===== src/rtl/i3c_daa_pkg.sv =====
// i3c_daa_pkg: shared state encoding, field sizes and parity helper for the ENTDAA responder
package i3c_daa_pkg;
  typedef enum logic [2:0] {S_IDLE, S_ID, S_ADDR, S_ACK, S_LOST} daa_state_t;
  localparam int ID_BITS = 64;
  localparam int DA_BITS = 7;
  localparam int BCR_OFS = 8;
  localparam int DCR_OFS = 0;
  function automatic logic odd_par(input logic [DA_BITS-1:0] a);
    return ~^a;
  endfunction
endpackage


===== src/rtl/i3c_daa_arb_mask.sv =====
// i3c_daa_arb_mask: wired-AND of contender ID bits, next contender mask and lowest contender index
module i3c_daa_arb_mask
  import i3c_daa_pkg::*;
#(
  parameter int NUM_TGT = 2,
  parameter int IDX_W   = 1
) (
  input  logic [NUM_TGT-1:0]         mask,
  input  logic [ID_BITS*NUM_TGT-1:0] tgt_id,
  input  logic [5:0]                 cnt,
  input  logic                       sda_in,
  output logic [NUM_TGT-1:0]         next_mask,
  output logic                       wbit,
  output logic [IDX_W-1:0]           low_idx
);
  logic [ID_BITS-1:0] id_w [NUM_TGT];
  for (genvar g = 0; g < NUM_TGT; g++) begin : g_id
    assign id_w[g] = tgt_id[g*ID_BITS +: ID_BITS];
  end
  // a contender drops out when it offers a 1 but the bus carries 0; scanning downward leaves the lowest index
  always_comb begin
    next_mask = mask;
    wbit      = 1'b1;
    low_idx   = '0;
    for (int i = NUM_TGT-1; i >= 0; i--) begin
      next_mask[i] = mask[i] & ~(id_w[i][cnt] & ~sda_in);
      if (mask[i]) begin
        wbit    = wbit & id_w[i][cnt];
        low_idx = IDX_W'(i);
      end
    end
  end
endmodule


===== src/rtl/i3c_daa_multi_slave.sv =====
// i3c_daa_multi_slave: ENTDAA responder for NUM_TGT virtual targets; define I3C_DAA_ERRCNT_EN for the parity-NACK counter
module i3c_daa_multi_slave
  import i3c_daa_pkg::*;
#(
  parameter int NUM_TGT = 2,
  parameter int IDX_W   = 1,
  parameter int ERR_W   = 4
) (
  input  logic                       clk_SCL,
  input  logic                       RSTn,
  input  logic                       bit_tick,
  input  logic                       sda_in,
  input  logic                       daa_active,
  input  logic                       daa_rstart,
  input  logic                       rstdaa,
  input  logic                       set_da,
  input  logic [IDX_W-1:0]           set_idx,
  input  logic [DA_BITS-1:0]         new_da,
  input  logic [ID_BITS*NUM_TGT-1:0] tgt_id,
  output logic                       drv_en,
  output logic                       drv_bit,
  output logic [8*NUM_TGT-1:0]       tgt_dyn_addr,
  output logic                       da_chg,
  output logic [IDX_W-1:0]           da_chg_idx,
  output logic                       all_assigned,
  output logic [ERR_W-1:0]           err_cnt
);
  daa_state_t         state;
  logic [5:0]         cnt;
  logic [NUM_TGT-1:0] mask, next_mask, valid;
  logic [7:1]         addr, pend_da;
  logic               par, wbit, pend_v;
  logic [IDX_W-1:0]   low_idx, pend_idx;
  logic [7:0]         dyn [NUM_TGT];

  i3c_daa_arb_mask #(.NUM_TGT(NUM_TGT), .IDX_W(IDX_W)) u_arb (
    .mask      (mask),
    .tgt_id    (tgt_id),
    .cnt       (cnt),
    .sda_in    (sda_in),
    .next_mask (next_mask),
    .wbit      (wbit),
    .low_idx   (low_idx)
  );

  for (genvar g = 0; g < NUM_TGT; g++) begin : g_tbl
    assign valid[g]                 = dyn[g][0];
    assign tgt_dyn_addr[8*g +: 8]   = dyn[g];
  end

  assign all_assigned = &valid;

  logic             par_ok, ack_tick, commit_req;
  logic [IDX_W-1:0] cm_idx;
  logic [7:1]       cm_da;
  assign par_ok     = par == odd_par(addr);
  assign ack_tick   = state == S_ACK && bit_tick && daa_active;
  assign commit_req = (ack_tick && par_ok) || pend_v;
  assign cm_idx     = pend_v ? pend_idx : low_idx;
  assign cm_da      = pend_v ? pend_da : addr;

  // DAA round sequencing with registered SDA drive, one cycle behind the state it reflects
  always_ff @(posedge clk_SCL) begin
    if (!RSTn) begin
      state   <= S_IDLE;
      cnt     <= '0;
      mask    <= '0;
      addr    <= '0;
      par     <= 1'b0;
      drv_en  <= 1'b0;
      drv_bit <= 1'b1;
    end else if (!daa_active) begin
      state   <= S_IDLE;
      drv_en  <= 1'b0;
      drv_bit <= 1'b1;
    end else begin
      drv_en  <= state == S_ID || state == S_ACK;
      drv_bit <= state == S_ID ? wbit : state == S_ACK ? ~par_ok : 1'b1;
      case (state)
        S_IDLE: if (daa_rstart) begin
          if (all_assigned) state <= S_LOST;
          else begin
            state <= S_ID;
            mask  <= ~valid;
            cnt   <= 6'd63;
          end
        end
        S_ID: if (bit_tick) begin
          mask <= next_mask;
          if (next_mask == '0) state <= S_LOST;
          else if (cnt == 6'd0) begin
            state <= S_ADDR;
            cnt   <= 6'd7;
          end else cnt <= cnt - 6'd1;
        end
        S_ADDR: if (bit_tick) begin
          if (cnt == 6'd0) begin
            par   <= sda_in;
            state <= S_ACK;
          end else begin
            addr[cnt[2:0]] <= sda_in;
            cnt            <= cnt - 6'd1;
          end
        end
        S_ACK: if (bit_tick) state <= S_IDLE;
        default: if (daa_rstart) state <= S_IDLE;
      endcase
    end
  end

  // address table: rstdaa beats set_da beats commit; a commit displaced by set_da to another index waits one cycle
  always_ff @(posedge clk_SCL) begin
    if (!RSTn) begin
      for (int i = 0; i < NUM_TGT; i++) dyn[i] <= '0;
      da_chg     <= 1'b0;
      da_chg_idx <= '0;
      pend_v     <= 1'b0;
      pend_idx   <= '0;
      pend_da    <= '0;
    end else if (rstdaa) begin
      for (int i = 0; i < NUM_TGT; i++) dyn[i] <= '0;
      da_chg     <= 1'b1;
      da_chg_idx <= '1;
      pend_v     <= 1'b0;
    end else if (set_da) begin
      dyn[set_idx] <= {new_da, 1'b1};
      da_chg       <= 1'b1;
      da_chg_idx   <= set_idx;
      pend_v       <= commit_req && cm_idx != set_idx;
      pend_idx     <= cm_idx;
      pend_da      <= cm_da;
    end else if (commit_req) begin
      dyn[cm_idx] <= {cm_da, 1'b1};
      da_chg      <= 1'b1;
      da_chg_idx  <= cm_idx;
      pend_v      <= 1'b0;
    end else begin
      da_chg <= 1'b0;
      pend_v <= 1'b0;
    end
  end

`ifdef I3C_DAA_ERRCNT_EN
  // saturating count of parity NACKs
  always_ff @(posedge clk_SCL) begin
    if (!RSTn || rstdaa) err_cnt <= '0;
    else if (ack_tick && !par_ok && !(&err_cnt)) err_cnt <= err_cnt + ERR_W'(1);
  end
`else
  assign err_cnt = '0;
`endif
endmodule


===== config.mk =====
export PLATFORM = ihp-sg13g2
export DESIGN_NAME = i3c_daa_multi_slave
export DESIGN_NICKNAME = d
export VERILOG_FILES = /design/src/rtl/i3c_daa_pkg.sv /design/src/rtl/i3c_daa_arb_mask.sv /design/src/rtl/i3c_daa_multi_slave.sv
export SDC_FILE = /design/constraint.sdc
export NUM_CORES = 1
export LEC_CHECK = 0
export BUFFER_PORTS_ARGS = -buffer_cell sg13g2_buf_1
export CORE_UTILIZATION = 38
export DETAILED_ROUTE_END_ITERATION = 7
export GPL_TIMING_DRIVEN = 0
export PLACE_DENSITY = 0.68
export SYNTH_ARGS = -nofsm -noshare
export SYNTH_HDL_FRONTEND = slang
export SYNTH_SLANG_ARGS = --single-unit

===== constraint.sdc =====
create_clock -name clk_SCL -period 4.6 [get_ports clk_SCL]
set_input_delay 0.23 -clock clk_SCL [delete_from_list [all_inputs] [get_ports clk_SCL]]
set_output_delay 0.23 -clock clk_SCL [all_outputs]
set_load 0.05 [all_outputs]

===== ihp-sg13g2_excerpts/config.mk =====
# From ihp-sg13g2/config.mk (excerpt)
# A value set with ?= is a default, which the design's own settings replace.
export DONT_USE_CELLS += \
sg13g2_lgcp_1 \
sg13g2_sighold \
sg13g2_slgcp_1 \
sg13g2_dfrbp_2
export IO_PLACER_V ?= Metal2
export IO_PLACER_H ?= Metal3
export CORE_MARGIN ?= 17.5
export PLACE_DENSITY ?= 0.65
export MIN_ROUTING_LAYER    ?= Metal2
export MAX_ROUTING_LAYER    ?= Metal5

===== ihp-sg13g2_excerpts/tech.lef =====
# From ihp-sg13g2/lef/sg13g2_tech.lef (excerpt)
LAYER Metal2
  TYPE ROUTING ;
  DIRECTION VERTICAL ;
  PITCH 0.48 ;
  WIDTH 0.20 ;
END Metal2
LAYER Metal3
  TYPE ROUTING ;
  DIRECTION HORIZONTAL ;
  PITCH 0.42 ;
  WIDTH 0.20 ;
END Metal3
LAYER Metal4
  TYPE ROUTING ;
  DIRECTION VERTICAL ;
  PITCH 0.48 ;
  WIDTH 0.20 ;
END Metal4
LAYER Metal5
  TYPE ROUTING ;
  DIRECTION HORIZONTAL ;
  PITCH 0.42 ;
  WIDTH 0.20 ;
END Metal5
# From ihp-sg13g2/lef/sg13g2_stdcell.lef (excerpt)
SITE CoreSite
  CLASS CORE ;
  SIZE 0.48 BY 3.78 ;
END CoreSite

===== ihp-sg13g2_excerpts/setRC.tcl =====
# From ihp-sg13g2/setRC.tcl (excerpt)
# kohm/um and pF/um, for estimates until the routed wires are extracted.
set_layer_rc -layer Metal2 -resistance 2.53519E-03 -capacitance 1.69121E-04
set_layer_rc -layer Metal3 -resistance 1.54329E-03 -capacitance 1.82832E-04
set_layer_rc -layer Metal4 -resistance 6.31424E-04 -capacitance 1.66454E-04
set_layer_rc -layer Metal5 -resistance 6.84051E-04 -capacitance 8.57431E-05
set_wire_rc -signal -resistance 2.07259E-03 -capacitance 1.73072E-04
set_wire_rc -clock -resistance 2.48603E-03 -capacitance 1.44812E-04

===== ihp-sg13g2_excerpts/cells.lib =====
/* Parts of the Liberty data used for synthesis and timing (excerpt, values as in the source). It
   holds, for a selection of cell families, the type with the most instances after synthesis of the
   first run. Some cells of the worst setup path after layout of the first run are included. Delay
   tables are given for some arcs of that path, cut to the rows and columns near its slews and
   loads. Where several tables fit an arc's edges, the slowest sets its delay; tables that set no
   delay on this path are left out. Other cells, attributes and tables are omitted. */
/* ihp-sg13g2/lib/sg13g2_stdcell_typ_1p20V_25C.lib */
library (sg13g2_stdcell_typ_1p20V_25C) {
  delay_model : table_lookup;
  capacitive_load_unit (1,pf);
  leakage_power_unit : "1pW";
  time_unit : "1ns";
  voltage_unit : "1V";
  nom_temperature : 25;
  nom_voltage : 1.2;
  operating_conditions (sg13g2_stdcell_typ_1p20V_25C) {
    process : 1;
    temperature : 25;
    voltage : 1.2;
  }
  lu_table_template (TIMING_DELAY_7x7ds1) {
    variable_1 : input_net_transition;
    variable_2 : total_output_net_capacitance;
  }
  cell (sg13g2_a21oi_2) {
    area : 14.5152;
    pin (Y) {
      direction : "output";
      function : "!((A1*A2)+B1)";
      timing () {
        related_pin : "B1";
        timing_sense : negative_unate;
        timing_type : combinational;
        when : "(A1 * !A2)";
        cell_rise (TIMING_DELAY_7x7ds1) {
          index_1 ("0.0966, 0.174, 0.3294");
          index_2 ("0.001, 0.0468");
          values ( \
            "0.0660543, 0.212434", \
            "0.0811689, 0.246335", \
            "0.101726, 0.305888" \
          );
        }
      }
    }
    pin (A1) {
      direction : "input";
      capacitance : 0.00581304;
    }
    pin (A2) {
      direction : "input";
      capacitance : 0.00608028;
    }
    pin (B1) {
      direction : "input";
      capacitance : 0.00564011;
    }
  }
  cell (sg13g2_and2_1) {
    area : 9.072;
    cell_leakage_power : 137.61;
    pin (X) {
      direction : "output";
      function : "(A*B)";
    }
    pin (A) {
      direction : "input";
      capacitance : 0.00254256;
    }
    pin (B) {
      direction : "input";
      capacitance : 0.00253612;
    }
  }
  cell (sg13g2_buf_8) {
    area : 23.5872;
    pin (X) {
      direction : "output";
      function : "A";
      timing () {
        related_pin : "A";
        timing_sense : positive_unate;
        timing_type : combinational;
        cell_rise (TIMING_DELAY_7x7ds1) {
          index_1 ("0.0186, 0.0966, 0.174, 0.3294, 0.6408, 1.263");
          index_2 ("0.001, 0.1872");
          values ( \
            "0.0558704, 0.128711", \
            "0.0936785, 0.167695", \
            "0.118276, 0.194256", \
            "0.153844, 0.234287", \
            "0.202884, 0.292883", \
            "0.269509, 0.377137" \
          );
        }
      }
    }
    pin (A) {
      direction : "input";
      capacitance : 0.00856578;
    }
  }
  cell (sg13g2_dfrbpq_1) {
    area : 48.9888;
    cell_leakage_power : 510.516;
    pin (Q) {
      direction : "output";
      function : "IQ";
      timing () {
        related_pin : "CLK";
        timing_sense : non_unate;
        timing_type : rising_edge;
        cell_rise (TIMING_DELAY_7x7ds1) {
          index_1 ("0.0186, 0.0966");
          index_2 ("0.001, 0.0234");
          values ( \
            "0.156312, 0.221556", \
            "0.193883, 0.259702" \
          );
        }
      }
    }
    pin (CLK) {
      direction : "input";
      capacitance : 0.00276968;
    }
    pin (D) {
      direction : "input";
      capacitance : 0.00141962;
    }
    pin (RESET_B) {
      direction : "input";
      capacitance : 0.00508666;
    }
    ff (IQ,IQN) {
      clear : "RESET_B'";
      clocked_on : "CLK";
      next_state : "D";
    }
  }
  cell (sg13g2_mux2_1) {
    area : 18.144;
    cell_leakage_power : 246.339;
    pin (X) {
      direction : "output";
      function : "(!S*A0)+(S*A1)";
    }
    pin (A0) {
      direction : "input";
      capacitance : 0.00278055;
    }
    pin (A1) {
      direction : "input";
      capacitance : 0.00288461;
    }
    pin (S) {
      direction : "input";
      capacitance : 0.00505031;
    }
  }
  cell (sg13g2_mux4_1) {
    area : 38.1024;
    pin (X) {
      direction : "output";
      function : "(A0*(!S0*!S1))+(A1*(S0*!S1))+(A2*(!S0*S1))+(A3*(S0*S1))";
      timing () {
        related_pin : "S1";
        timing_sense : positive_unate;
        timing_type : combinational;
        when : "(!A1 * A3 * S0)";
        cell_rise (TIMING_DELAY_7x7ds1) {
          index_1 ("0.174, 0.3294");
          index_2 ("0.001, 0.0234");
          values ( \
            "0.123719, 0.20492", \
            "0.151927, 0.23645" \
          );
        }
      }
    }
    pin (A0) {
      direction : "input";
      capacitance : 0.0027824;
    }
    pin (A1) {
      direction : "input";
      capacitance : 0.00275974;
    }
    pin (A2) {
      direction : "input";
      capacitance : 0.00278105;
    }
    pin (A3) {
      direction : "input";
      capacitance : 0.00284281;
    }
    pin (S0) {
      direction : "input";
      capacitance : 0.00824878;
    }
    pin (S1) {
      direction : "input";
      capacitance : 0.00501805;
    }
  }
  cell (sg13g2_nand2_1) {
    area : 7.2576;
    cell_leakage_power : 81.2456;
    pin (Y) {
      direction : "output";
      function : "!(A*B)";
    }
    pin (A) {
      direction : "input";
      capacitance : 0.00288593;
    }
    pin (B) {
      direction : "input";
      capacitance : 0.00297812;
    }
  }
  cell (sg13g2_nor2_1) {
    area : 7.2576;
    cell_leakage_power : 82.9235;
    pin (Y) {
      direction : "output";
      function : "!(A+B)";
      timing () {
        related_pin : "B";
        timing_sense : negative_unate;
        timing_type : combinational;
        cell_fall (TIMING_DELAY_7x7ds1) {
          index_1 ("0.0186, 0.0966");
          index_2 ("0.001, 0.0234");
          values ( \
            "0.0219387, 0.0737406", \
            "0.0431965, 0.119781" \
          );
        }
      }
    }
    pin (A) {
      direction : "input";
      capacitance : 0.00304068;
    }
    pin (B) {
      direction : "input";
      capacitance : 0.00291906;
    }
  }
  cell (sg13g2_or4_2) {
    area : 16.3296;
    pin (X) {
      direction : "output";
      function : "(A+B+C+D)";
      timing () {
        related_pin : "A";
        timing_sense : positive_unate;
        timing_type : combinational;
        cell_rise (TIMING_DELAY_7x7ds1) {
          index_1 ("0.0966, 0.174, 0.3294");
          index_2 ("0.001, 0.0468");
          values ( \
            "0.123099, 0.198971", \
            "0.156137, 0.23381", \
            "0.205406, 0.287605" \
          );
        }
      }
    }
    pin (A) {
      direction : "input";
      capacitance : 0.00256792;
    }
    pin (B) {
      direction : "input";
      capacitance : 0.00249513;
    }
    pin (C) {
      direction : "input";
      capacitance : 0.0024635;
    }
    pin (D) {
      direction : "input";
      capacitance : 0.00237806;
    }
  }
}

==> Word level (Yosys, flattened, before mapping) <==
Memories as Yosys holds them, arrays and structs flattened.
Cells that the tools add are included.
{ "totals": {"ff_bits": 32, "ram_bits": 16, "output_inout_bits": 25, "wordCells": 136, "n_memories": 1} }
{ "mem_list": {"columns": ["name", "depth", "width", "rd", "rd_ports_with_merged_regs", "wr", "line", "source"], "rows": [
  ["dyn", 2, 8, 2, 0, 2, "i3c_daa_multi_slave.sv:34", "logic [7:0] dyn [NUM_TGT];"]
]} }
{ "op_classes": {"n_addsub": 1, "n_lt_le_gt_ge": 3, "n_eq_ne": 14, "mux": 63, "n_bitwise": 16, "reduce_logical": 26} }
{ "ops": {"columns": ["op", "n"], "rows": [
  ["$mux 6", 7],
  ["$mux 1", 32],
  ["$mux 8", 4],
  ["$mux 3", 9],
  ["$pmux 6 s3", 1],
  ["$ne 2x2->1 const B", 8],
  ["$reduce_or 8->1", 2],
  ["$bmux 1 s6", 2],
  ["$pmux 3 s4", 1],
  ["$not 1->1", 8],
  ["$reduce_and 4->1", 2],
  ["$reduce_and 8->1", 1],
  ["$bwmux 7", 1],
  ["$lt 6x7->1 const B", 1],
  ["$mux 7", 1],
  ["$reduce_and 7->1", 1],
  ["$reduce_xnor 7->1", 1],
  ["$eq 3x2->1 const B", 2],
  ["$logic_not 6->1", 1],
  ["$mux 2", 3],
  ["$reduce_and 2->1", 3],
  ["$reduce_bool 3->1", 2],
  ["$sub 6x1->6 const B", 1],
  ["$and 1x1->1", 5],
  ["18 further kinds", 24]
]} }

==> Logic depth before layout (Yosys ltp) <==
Gate-level depths: netlist of the first run.
{ "logic_depth": {"ltp_word": 12, "mapped_depth": 13} }

==> Modules after synthesis <==
Synthesis of the first run repeated with hierarchy kept, for this count alone.
{ "hier_totals": {"hier_cells": 464, "area_unflattened_um2": 7599.9} }
{ "by_module_without_submodules": {"columns": ["mod", "instances", "cells_each", "area_per_inst_um2", "seq_area_each_um2"], "rows": [
  ["i3c_daa_multi_slave", 1, 349, 5442.6, 2351.5],
  ["i3c_daa_arb_mask", 1, 115, 2157.3, 0.0]
]} }

==> Worst setup path after synthesis of the first run <==
OpenSTA, ideal clock, no wires.
{ "synth_timing": {"path_type": "reg2reg", "from": "register cnt[0]", "to": "register cnt[2]", "setup_time_ns": 0.138, "arrival_time_ns": 1.414, "slack_ns": 3.048, "stages_incl_launch_ff": 12, "path_cell_list": "dfrbpq_1 -> buf_16 -> buf_16 -> mux4_1 -> mux4_1 -> nand2b_2 -> nand4_1 -> nand4_1 -> a21o_1 -> buf_8 -> nand3_1 -> a221oi_1"} }
{ "synth_via": {"elab_chain_len": 8, "word_cells_on_any_way": 22, "classes_between": "1 x add/sub; 2 x eq/ne; 10 x mux; 6 x bitwise; 3 x reduce/logical"} }
{ "synth_rtl": {"columns": ["item", "line", "source"], "rows": [
  ["start, declared", "i3c_daa_multi_slave.sv:29", "logic [5:0] cnt;"],
  ["start signal, assigned", "i3c_daa_multi_slave.sv:94", "end else cnt <= cnt - 6'd1;"],
  ["start signal, assigned", "i3c_daa_multi_slave.sv:102", "cnt <= cnt - 6'd1;"],
  ["$bmux 1 s6", "i3c_daa_arb_mask.sv:26", "next_mask[i] = mask[i] & ~(id_w[i][cnt] & ~sda_in);"],
  ["$mux 1 (not written as such)", "i3c_daa_arb_mask.sv:26", null],
  ["$and 1x1->1", "i3c_daa_arb_mask.sv:26", null],
  ["$not 1->1", "i3c_daa_arb_mask.sv:26", null],
  ["$and 1x1->1", "i3c_daa_arb_mask.sv:26", null],
  ["$logic_not 2->1", "i3c_daa_multi_slave.sv:90", "if (next_mask == '0) state <= S_LOST;"],
  ["$ne 2x2->1 (no source line)", null, null],
  ["$reduce_and 8->1 (no source line)", null, null]
]} }
Parallel ways exist; a longest one is shown, timed or not. The select of a mux whose other input is x is not followed.
A chain may end at the register's enable or synchronous reset.

==> Final worst setup path of the first run <==
{ "layout_timing": {"from": "register cnt[1]", "to": "register cnt[2]"} }
Same word-level chain as after synthesis.

==> Cells and area after synthesis of the first run, for the excerpt's cell types <==
{ "synth_cell_usage": {"columns": ["cell_type", "n", "total_area_um2"], "rows": [
  ["dfrbpq_1", 48, 2351.5],
  ["mux2_1", 48, 870.9],
  ["nand2_1", 34, 246.8],
  ["nor2_1", 33, 239.5],
  ["mux4_1", 27, 1028.8],
  ["and2_1", 27, 244.9],
  ["buf_8", 8, 188.7],
  ["or4_2", 1, 16.3],
  ["a21oi_2", 1, 14.5],
  ["other types (26)", 208, 2108.1],
  ["total", 435, 7310.0]
]} }

==> Slew, load and delay along the final worst setup path of the first run <==
Extracted parasitics: loads include the wires, and delays are computed at the effective capacitance, not at the whole load.
{ "layout_launch": {"path_type": "reg2reg", "launch_clk_at_ns": 0.2284} }
{ "layout_arcs": {"columns": ["cell_type", "pins", "edge_in_out", "wire_delay_in_ns", "input_transition_ns", "load_cap_pF", "arc_delay_ns", "out_arrival_ns"], "rows": [
  ["dfrbpq_1", "CLK -> Q", "rise -> rise", 0.0000, 0.0446, 0.0101, 0.1954, 0.4238],
  ["buf_8", "A -> X", "rise -> rise", 0.0001, 0.0505, 0.0549, 0.0919, 0.5158],
  ["buf_16", "A -> X", "rise -> rise", 0.0014, 0.0403, 0.0238, 0.0709, 0.5881],
  ["buf_1", "A -> X", "rise -> rise", 0.0001, 0.0208, 0.0826, 0.2805, 0.8687],
  ["buf_8", "A -> X", "rise -> rise", 0.0013, 0.3391, 0.0201, 0.1636, 1.0336],
  ["buf_1", "A -> X", "rise -> rise", 0.0002, 0.0382, 0.0495, 0.1962, 1.2300],
  ["mux4_1", "S1 -> X", "rise -> rise", 0.0004, 0.2064, 0.0073, 0.1525, 1.3829],
  ["nor2_1", "B -> Y", "rise -> fall", 0.0001, 0.0578, 0.0051, 0.0444, 1.4274],
  ["nor4_1", "D -> Y", "fall -> rise", 0.0000, 0.0508, 0.0083, 0.1689, 1.5963],
  ["or4_2", "A -> X", "rise -> rise", 0.0002, 0.1951, 0.0176, 0.1910, 1.7875],
  ["nand4_1", "C -> Y", "rise -> fall", 0.0003, 0.0542, 0.0185, 0.2311, 2.0189],
  ["a21oi_2", "B1 -> Y", "fall -> rise", 0.0002, 0.2367, 0.0246, 0.1825, 2.2016],
  ["nor3_1", "A -> Y", "rise -> fall", 0.0004, 0.1526, 0.0093, 0.1018, 2.3038],
  ["a221oi_1", "A2 -> Y", "fall -> rise", 0.0001, 0.0663, 0.0053, 0.1757, 2.4795]
]} }
{ "layout_capture": {"arrival_time_ns": 2.4796, "required_ns": 4.6816, "slack_ns": 2.2020} }

==> key figures, run 1 <==
Yosys
  • Cells after Synth: around 440
  • Synth warn: 1
  • Compound-gate portion of the synthesized area: 0.0739
  • Syn Std Cell Area: 0.00731 sq mm
  • Largest family of logic cells by synthesized area: multiplexers
  • Mux contribution to synthesized area: 0.260
  • Share of the yosys chip area belonging to registers: 0.322
  • Synth cell types: 35
  • Post-synthesis simple-gate area fraction: 0.237
  • Ys flop type: dfrbpq_1
  • Avg Synthesized Cell Area: approximately 17 sq um
  • Flip-flop and latch count after synthesis: between 40 and 50
  • Post-synthesis xor/xnor area fraction: 0.0179

Critical path
  • FF-to-FF Start: cnt[1]
  • Crit path arrival time: approximately 2500 ps
  • Flop2flop setup slack: about 2200 ps
  • Setup crit end kind: flip-flop
  • Req. time, crit path: around 4700 ps
  • Worst setup SP type: flip-flop
  • RR Endpoint: cnt[2]
  • Worst r2r path cells: 13
  • CP Launch Point: cnt[1]
  • Worst-path maximum fanout: 8
  • CP Class: reg -> reg

Clock tree
  • Bufs on Longest Clock Path: 2
  • Clock Latency Late Sink: around 230 ps
  • Root buf cell: buf_4
  • CTS Buf Count: 9
  • Hold buffers post-CTS: 0
  • Clk slew on worst S/H paths: approximately 50 ps
  • Postcts setup bufs: 0
  • Post-CTS sizing: 0
  • TritonCTS clock tree: built
  • Sink Count: 48
  • CTS H-tree depth: 3

Placement
  • Placed insts: ~670
  • DP Area: roughly 0.0090 sq mm
  • RD Place Congestion: 0.633
  • Worst slack at placement: roughly 2300 ps
  • Number of I/O port buffers: between 150 and 200
  • Hpwl dp: ~15000 microns

Power
  • Combinational Power Share: 0.353
  • Static Leak: about 650 nW
  • Sw Pwr: just under 300 uW
  • Sw Share: 0.249
  • Clk pwr share: 0.139
  • P_int: 877 uW
  • P per Cell Area: 128 mW/mm^2
  • VDD IR max: 0.00147 V
  • Seq pwr share: 0.508

STA
  • Final hold violations: 0
  • Setup violators final: 0
  • Worst setup margin: around 2200 ps
  • Pins over their fanout limit: 0
  • Clock Skews: about 4.7 ps
  • Final-report max-slew violation count: 0
  • Highest clock rate: about 420 MHz
  • RSZ-0062 raised after global routing: no
  • Min Tclk post-route: roughly 2400 ps
  • Worst-Margin Slew: approximately 400 ps
  • Final setup TNS: 0 ps
  • Crit share post-route: 0.521
  • Slew Limit Headroom: 0.838

Worst hold path
  • Min-delay src: daa_active
  • Hold path depth: 3
  • Hold endpoint: drv_en
  • Hold Path Class: in -> reg

Cells and area
  • Fin util: 0.487
  • Non-Filler Instances: approximately 700
  • Share of layout cells above drive strength 1: 0.0529
  • Area growth syn-to-layout: 25.3%
  • Fillers: 1097
  • Most common cell after layout, fill and taps aside: buf_1
  • Fin area: roughly 0.009 sq mm
  • Layout Nets: slightly above 800
  • Number of antenna cells inserted: 0
  • Most frequent cells in the layout: 204 x buf_1, 48 x mux2_1, 48 x dfrbpq_1, 48 x tiehi, 34 x nand2_1

Routing
  • Final wirelength: approximately 18000 microns
  • Drt pass-1 iters: 6
  • Routed wl Metal3: between 8000 and 9000 microns
  • Via density: between 5 and 6
  • Routed wl Metal4: 263 microns
  • WL/cell: about 26 microns
  • Starting DRT DRC Count: 195
  • DR vias: roughly 3900
  • DR DRC count: 0
  • Wl on Metal2: 8770 microns
  • Detail Route Antenna Nets: 0

Floorplanning
  • Core region area: 0.0188 sq mm
  • Top Ports: between 150 and 200
  • # Taps: 0
  • Die height: ~170 microns
  • Die ar.: a little over 0.03 sq mm
  • Row cnt: 36
  • Die X: ~170 microns
  • Initial Util: 0.389

GRT
  • Largest net degree at the start of global routing: 9
  • First-pass GRT wire length: roughly 28000 microns
  • Gr usage total: 0.0802
  • Initial antenna violation count: 0
  • Vias in the first global route: ~4200
  • Total congestion overflow: 0

Status
  • Status: finished clean

Flow run
  • Max-cap viol count: 0
cell usage after synthesis (2+ instances only):
master    number  area share
a22oi_1        6      0.0089
nand2b_1      20       0.025
o21ai_1       17       0.021
a21o_1         5      0.0087
mux4_1        27        0.14
nor4_1         9       0.013
and3_1         4      0.0069
buf_4          4      0.0079
nand2_1       34       0.034
xnor2_1        7       0.014
buf_8          8       0.026
buf_1         17       0.017
buf_16         3       0.019
a21oi_1       22       0.027
nand4_1        9       0.013
buf_2          8      0.0099
nand2b_2       2      0.0040
a221oi_1       3      0.0060
inv_1         11      0.0082
dfrbpq_1      48        0.32
and2_1        27       0.034
nor2b_1       16       0.020
or2_1          5      0.0062
mux2_1        48        0.12
nor3_1        22       0.027
nor2_1        33       0.033
xor2_1         2      0.0040
nand3_1       11       0.014
sequential cells by signal (all words and copies together), names as in the netlist, 2 cells and up:
signal   cells
dyn         16
addr         7
pend_da      7
cnt          6
state        3
mask         2
routing by layer:
layer	part of all wire	vias to the layer above	global-route usage
Metal5	0	-	0
Metal4	0.015	0	0
Metal3	0.50	61	0.136
Metal2	0.49	1814	0.191
Metal1	-	2057	-
through the flow:
step                hold slack, ps  total power [mW]
floorplan                      284             0.910
global placement               293             0.987
detailed placement             296              1.01
CTS                            227              1.17
global route                   237              1.23
finish                         231              1.17
worst max path at each step:
stage             end  slack, ps
6_report       cnt[2]       2200
5_1_grt        cnt[1]       2040
4_1_cts        cnt[1]       2210
3_5_place_dp   cnt[1]       2260
3_3_place_gp   cnt[1]       2800
2_1_floorplan  cnt[2]       3050
final cells by class:
class	count	area, sq um	share of cell area
multi-input cells	334	4310	0.470
flip-flops and latches	48	2350	0.257
clock buffers	9	131	0.0143
inverters	11	59.9	0.00654
repair buffers	187	1360	0.148
tie cells	52	377	0.0412
plain buffers	40	579	0.0632
cells by family after synthesis:
kind of cell,count (synthesis)
other,2
XOR/XNOR,9
flip-flops,48
AO/OA/AOI/OAI,54
buffers and inverters,51
AND/OR/NAND/NOR,196
multiplexers,75
power by group through the flow:
stage	clock (mW)	combinational (mW)	sequential, mW
floorplan	0	0.302	0.608
global placement	0	0.386	0.601
detailed placement	0	0.409	0.602
CTS	0.169	0.411	0.594
global route	0.184	0.448	0.594
finish	0.162	0.413	0.594
critical path, stage by stage (launching register included):
cell and delay, ps:
dfrbpq_1 200, buf_8 90, buf_16 70, buf_1 280
buf_8 160, buf_1 200, mux4_1 150, nor2_1 40
nor4_1 170, or4_2 190, nand4_1 230, a21oi_2 180
nor3_1 100, a221oi_1 180
Power figures use the tool's default switching activity.
==> run 2, diff against run 1 <==
- clock period: 4.6 -> 2.25 ns (I/O delays scaled with it)
==> key figures, run 2 (synthesized netlist as in run 1, its figures left out) <==
Cells and area
  • Number of antenna cells inserted: 0
  • Flip-flop count of the largest register after layout: 16
  • Layout Nets: 829
  • Area growth syn-to-layout: 25.7%
  • Most common cell after layout, fill and taps aside: buf_1
  • Share of layout cells above drive strength 1: 0.0615
  • Fin area: slightly above 0.009 sq mm
  • Largest registers: dyn (16), addr (7), pend_da (7)
  • Largest Register: dyn
  • Most frequent cells in the layout: 200 x buf_1, 48 x mux2_1, 48 x dfrbpq_1, 48 x tiehi, 34 x nand2_1

Floorplanning
  • Die ar.: approximately 0.03 sq mm
  • Initial Util: 0.389
  • Top Ports: approximately 170
  • Row cnt: 36
  • Die X: 174 microns
  • Die height: 174 microns
  • # Taps: 0
  • Core region area: roughly 0.019 sq mm

Power
  • Static Leak: ~650 nW
  • Seq pwr share: 0.508
  • Clk pwr share: 0.138
  • P per Cell Area: around 260 mW/mm^2
  • Power, Total: 2.39 mW
  • Sw Share: 0.248
  • P_int: roughly 1.8 mW
  • Sw Pwr: approximately 590 uW
  • Combinational Power Share: 0.354
  • VDD IR max: ~0.0030 V

Critical path
  • Worst r2r path cells: 13
  • Crit path arrival time: around 2200 ps
  • Setup crit end kind: flip-flop
  • Setup crit end: cnt[2]
  • Buffers & Inverters on Critical Path: 5
  • FF-to-FF Start: cnt[1]
  • Worst-path maximum fanout: 8
  • Max stage delay on crit path: 200 ps
  • Flop2flop setup slack: approximately 180 ps
  • Delay-heaviest family, CP: simple AND/OR/NAND/NOR gates
  • RR Endpoint: cnt[2]
  • CP Class: reg -> reg
  • Req. time, crit path: between 2000 and 2500 ps
  • Critical path's slowest cell: dfrbpq_1
  • Cell Chain, Critical Path: buf_8 -> buf_16 -> buf_2 -> buf_8 -> buf_2 -> mux4_1 -> nor2_1 -> nor4_1 -> or4_2 -> nand4_1 -> a21oi_2 -> nor3_1 -> a221oi_1
  • CP Launch Point: cnt[1]
  • Worst setup SP type: flip-flop
  • CP Depth: 13

GRT
  • Vias in the first global route: roughly 4200
  • First-pass GRT wire length: 28100 microns
  • Total congestion overflow: 0
  • Largest net degree at the start of global routing: 9
  • Initial antenna violation count: 0
  • Gr usage total: 0.0802

Routing
  • DR DRC count: 0
  • Drt pass-1 iters: 4
  • Detail Route Antenna Nets: 0
  • Starting DRT DRC Count: between 150 and 200
  • Final wirelength: approximately 18000 microns
  • Via density: ~5.8
  • DR vias: 3931
  • WL/cell: approximately 26 microns

Placement
  • RD Place Congestion: roughly 0.63
  • Number of I/O port buffers: around 160
  • DP Area: approximately 0.009 sq mm
  • Hpwl dp: around 15000 microns

STA
  • Highest clock rate: approximately 480 MHz
  • Crit share post-route: 0.922
  • Clock Skews: around 4.2 ps
  • Pins over their fanout limit: 0
  • Worst hold slack: roughly 120 ps
  • RSZ-0062 raised after global routing: no
  • Slew Limit Headroom: 0.871
  • Setup violators final: 0
  • Min Tclk post-route: ~2100 ps
  • Final hold violations: 0
  • Worst-Margin Slew: between 300 and 400 ps
  • Final-report max-slew violation count: 0

Flow run
  • Max-cap viol count: 0

Clock tree
  • TritonCTS clock tree: built
  • Sink Count: 48
  • Clk slew on worst S/H paths: approximately 50 ps
  • CTS Buf Count: 9
  • Clock Latency Late Sink: between 200 and 250 ps
  • Hold buffers post-CTS: 0
  • Bufs on Longest Clock Path: 2
  • CTS H-tree depth: 3
  • Root buf cell: buf_4

Worst hold path
  • Hold Path Class: in -> reg

Status
  • Status: finished clean
-- run 2: cell types whose count changed in the layout (fill, tap and decap cells not counted) --
cell | before | now
buf_2 | 8 | 13
buf_4 | 13 | 14
buf_1 | 204 | 200
-- run 2: layer usage --
metal	share of wire	wire length [microns]	track usage
Metal5	0	0	0
Metal4	0.021	374	0
Metal2	0.48	8660	0.191
Metal3	0.50	8880	0.136
-- run 2: what timing repair did --
| action | in CTS | in global routing |
|---|---|---|
| setup endpoints to repair | 6 | 5 |
| setup buffers | 0 | 2 |
| gates cloned | 0 | 0 |
| hold endpoints to repair | 0 | 0 |
| gates resized for setup | 2 | 3 |
| pin swaps | 0 | 1 |
-- run 2: worst register-to-register path, stage by stage, from the launching register on --
cell and delay (ps):
dfrbpq_1 200, buf_8 90, buf_16 70, buf_2 180
buf_8 130, buf_2 140, mux4_1 130, nor2_1 40
nor4_1 140, or4_2 180, nand4_1 190, a21oi_2 170
nor3_1 100, a221oi_1 180
-- run 2: through the flow --
stage	setup slack, ps	std cells	util	setup TNS (ps)
4_1_cts	25.8	681	0.487	0
2_1_floorplan	698	485	-	0
5_1_grt	29.0	683	0.489	0
3_3_place_gp	448	646	0.470	0
3_5_place_dp	-86.8	672	0.480	-198
6_report	176	683	0.489	0
-- run 2: power groups by stage --
stage / Clock [mW] / Sequential, mW / Combinational [mW]
5_1_grt: 0.376 / 1.21 / 0.921
6_report: 0.331 / 1.21 / 0.848
4_1_cts: 0.346 / 1.21 / 0.840
2_1_floorplan: 0 / 1.24 / 0.617
3_5_place_dp: 0 / 1.23 / 0.836
3_3_place_gp: 0 / 1.23 / 0.789
-- run 2: worst min path at each step --
stage / start / to / slack [ps] / cells after the start
2_1_floorplan: daa_active / state[0] / 220 / 2
3_3_place_gp: pend_da[7] / pend_da[7] / 290 / 2
3_5_place_dp: pend_da[3] / pend_da[3] / 300 / 2
4_1_cts: daa_active / drv_en / 110 / 3
5_1_grt: daa_active / drv_en / 120 / 3
6_report: daa_active / drv_en / 120 / 3
-- run 2: area by class of cell --
| cell class | count | area [sq um] |
|---|---|---|
| clock buffers | 9 | 131 |
| flip-flops and latches | 48 | 2350 |
| inverters | 11 | 59.9 |
| fillers | 1090 | 9620 |
| multi-input cells | 334 | 4310 |
| tie cells | 52 | 377 |
| plain buffers | 40 | 579 |
| repair buffers | 189 | 1390 |
==> run 3, diff against run 2 <==
- PLACE_DENSITY: 0.68 -> 0.7
- clock period: 2.25 -> 1.8 ns (I/O delays scaled with it)
==> key figures, run 3 (synthesized netlist as in run 1, its figures left out) <==
Clock tree
  • Sink Count: 48
  • Clk slew on worst S/H paths: 50 ps
  • CTS Buf Count: 9
  • Hold buffers post-CTS: 0
  • TritonCTS clock tree: built
  • Bufs on Longest Clock Path: 2
  • Root buf cell: buf_4
  • CTS H-tree depth: 3
  • Clock Latency Late Sink: between 200 and 250 ps

GRT
  • Largest net degree at the start of global routing: 9
  • Vias in the first global route: roughly 4300
  • Initial antenna violation count: 0
  • First-pass GRT wire length: between 20000 and 30000 microns
  • Total congestion overflow: 0
  • Gr usage total: 0.0815

Cells and area
  • Largest registers: dyn (16), addr (7), pend_da (7)
  • Non-Filler Instances: between 700 and 800
  • Number of antenna cells inserted: 0
  • Most common cell after layout, fill and taps aside: buf_1
  • Fin area: approximately 0.0097 sq mm
  • Area of the multi-input gates: ~0.0044 sq mm
  • Layout Nets: around 850
  • Flip-flop count of the largest register after layout: 16
  • Fillers: about 1100
  • Most frequent cells in the layout: 216 x buf_1, 48 x mux2_1, 48 x tiehi
  • Area growth syn-to-layout: 32.9%
  • Seq. cell area: 0.00236 sq mm
  • Share of layout cells above drive strength 1: 0.100
  • Fin util: 0.517
  • Largest Register: dyn

Critical path
  • Crit path arrival time: about 1800 ps
  • Setup crit end kind: flip-flop
  • CP Launch Point: cnt[1]
  • Flop2flop setup slack: 50 ps
  • Worst setup SP type: flip-flop
  • CP Class: reg -> reg
  • FF-to-FF Start: cnt[1]
  • Req. time, crit path: roughly 1900 ps
  • Worst-path maximum fanout: 8

Power
  • Power, Total: approximately 3.2 mW
  • Seq pwr share: 0.482
  • Sw Share: 0.255
  • P_int: between 2 and 2.5 mW
  • Clk pwr share: 0.131
  • Combinational Power Share: 0.387
  • VDD IR max: 0.00341 V
  • Static Leak: 625 nW
  • Sw Pwr: 805 uW
  • P per Cell Area: between 300 and 400 mW/mm^2

Floorplanning
  • Die X: between 150 and 200 microns
  • Core region area: 0.0188 sq mm
  • Top Ports: between 150 and 200
  • Row cnt: 36
  • Initial Util: 0.389
  • Die height: 174 microns
  • # Taps: 0
  • Die ar.: approximately 0.030 sq mm

Routing
  • Starting DRT DRC Count: about 230
  • DR vias: roughly 4000
  • DR DRC count: 0
  • Drt pass-1 iters: 4
  • WL/cell: between 20 and 30 microns
  • Detail Route Antenna Nets: 0
  • Final wirelength: around 19000 microns
  • Via density: roughly 5.7

Placement
  • RD Place Congestion: about 0.64
  • Worst slack at placement: -576 ps
  • Placed insts: ~670
  • DP Area: ~0.0090 sq mm
  • Hpwl dp: around 16000 microns
  • Number of I/O port buffers: between 150 and 200

STA
  • Min Tclk post-route: 1750 ps
  • Clock Skews: roughly 10 ps
  • Pins over their fanout limit: 0
  • Crit share post-route: 0.973
  • Worst-Margin Slew: 339 ps
  • Final hold violations: 0
  • RSZ-0062 raised after global routing: yes
  • Final-report max-slew violation count: 0
  • Highest clock rate: ~570 MHz
  • Slew Limit Headroom: 0.865
  • Worst hold slack: about 95 ps
  • Final setup TNS: 0 ps
  • Setup violators final: 0
  • Worst setup margin: 48.9 ps

Worst hold path
  • Hold Path Class: in -> reg
  • Min-delay src: daa_active

Status
  • Status: finished clean

Flow run
  • Max-cap viol count: 0
[run 3: worst paths after layout]
path	end	cells past startpoint
max	cnt[1]	13
max reg2reg	cnt[1]	13
min	state[0]	3
min reg2reg	pend_da[4]	2
[run 3: power groups by stage]
stage | logic (mW) | clock network (mW) | registers (mW)
finish | 1.22 | 0.415 | 1.52
global route | 1.32 | 0.464 | 1.53
CTS | 1.14 | 0.431 | 1.52
detailed placement | 1.05 | 0 | 1.54
global placement | 0.987 | 0 | 1.54
floorplan | 0.771 | 0 | 1.55
[run 3: per-layer routing]
layer   routed length [microns]  track usage
Metal2                     8740        0.186
Metal3                     9330        0.144
Metal4                      776            0
Metal5                        0            0
[run 3: cell type report]
cell class,count,share of cell area
tie,52,0.0388
multi-input combinational,334,0.456
buffer,36,0.0528
timing repair buffer,217,0.190
inverter,11,0.00635
sequential,48,0.242
clock buffer,9,0.0134
[run 3: what timing repair did]
item                                    CTS  global route
endpoints found under the hold margin     0             0
cloned                                    0             0
setup buffers                            18            15
resized for setup                        33            31
pin swaps                                 9            22
endpoints found under the setup margin   16            26
[run 3: critical path, cell delays in order (launching register included)]
cell and delay (ps):
dfrbpq_2 240, buf_16 100, buf_16 80, buf_16 70, buf_16 70, mux4_1 120, nor2_1 50, nor4_2 90
or4_2 140, nand4_1 180, buf_1 120, a21oi_2 100, nor3_2 60, a221oi_1 170
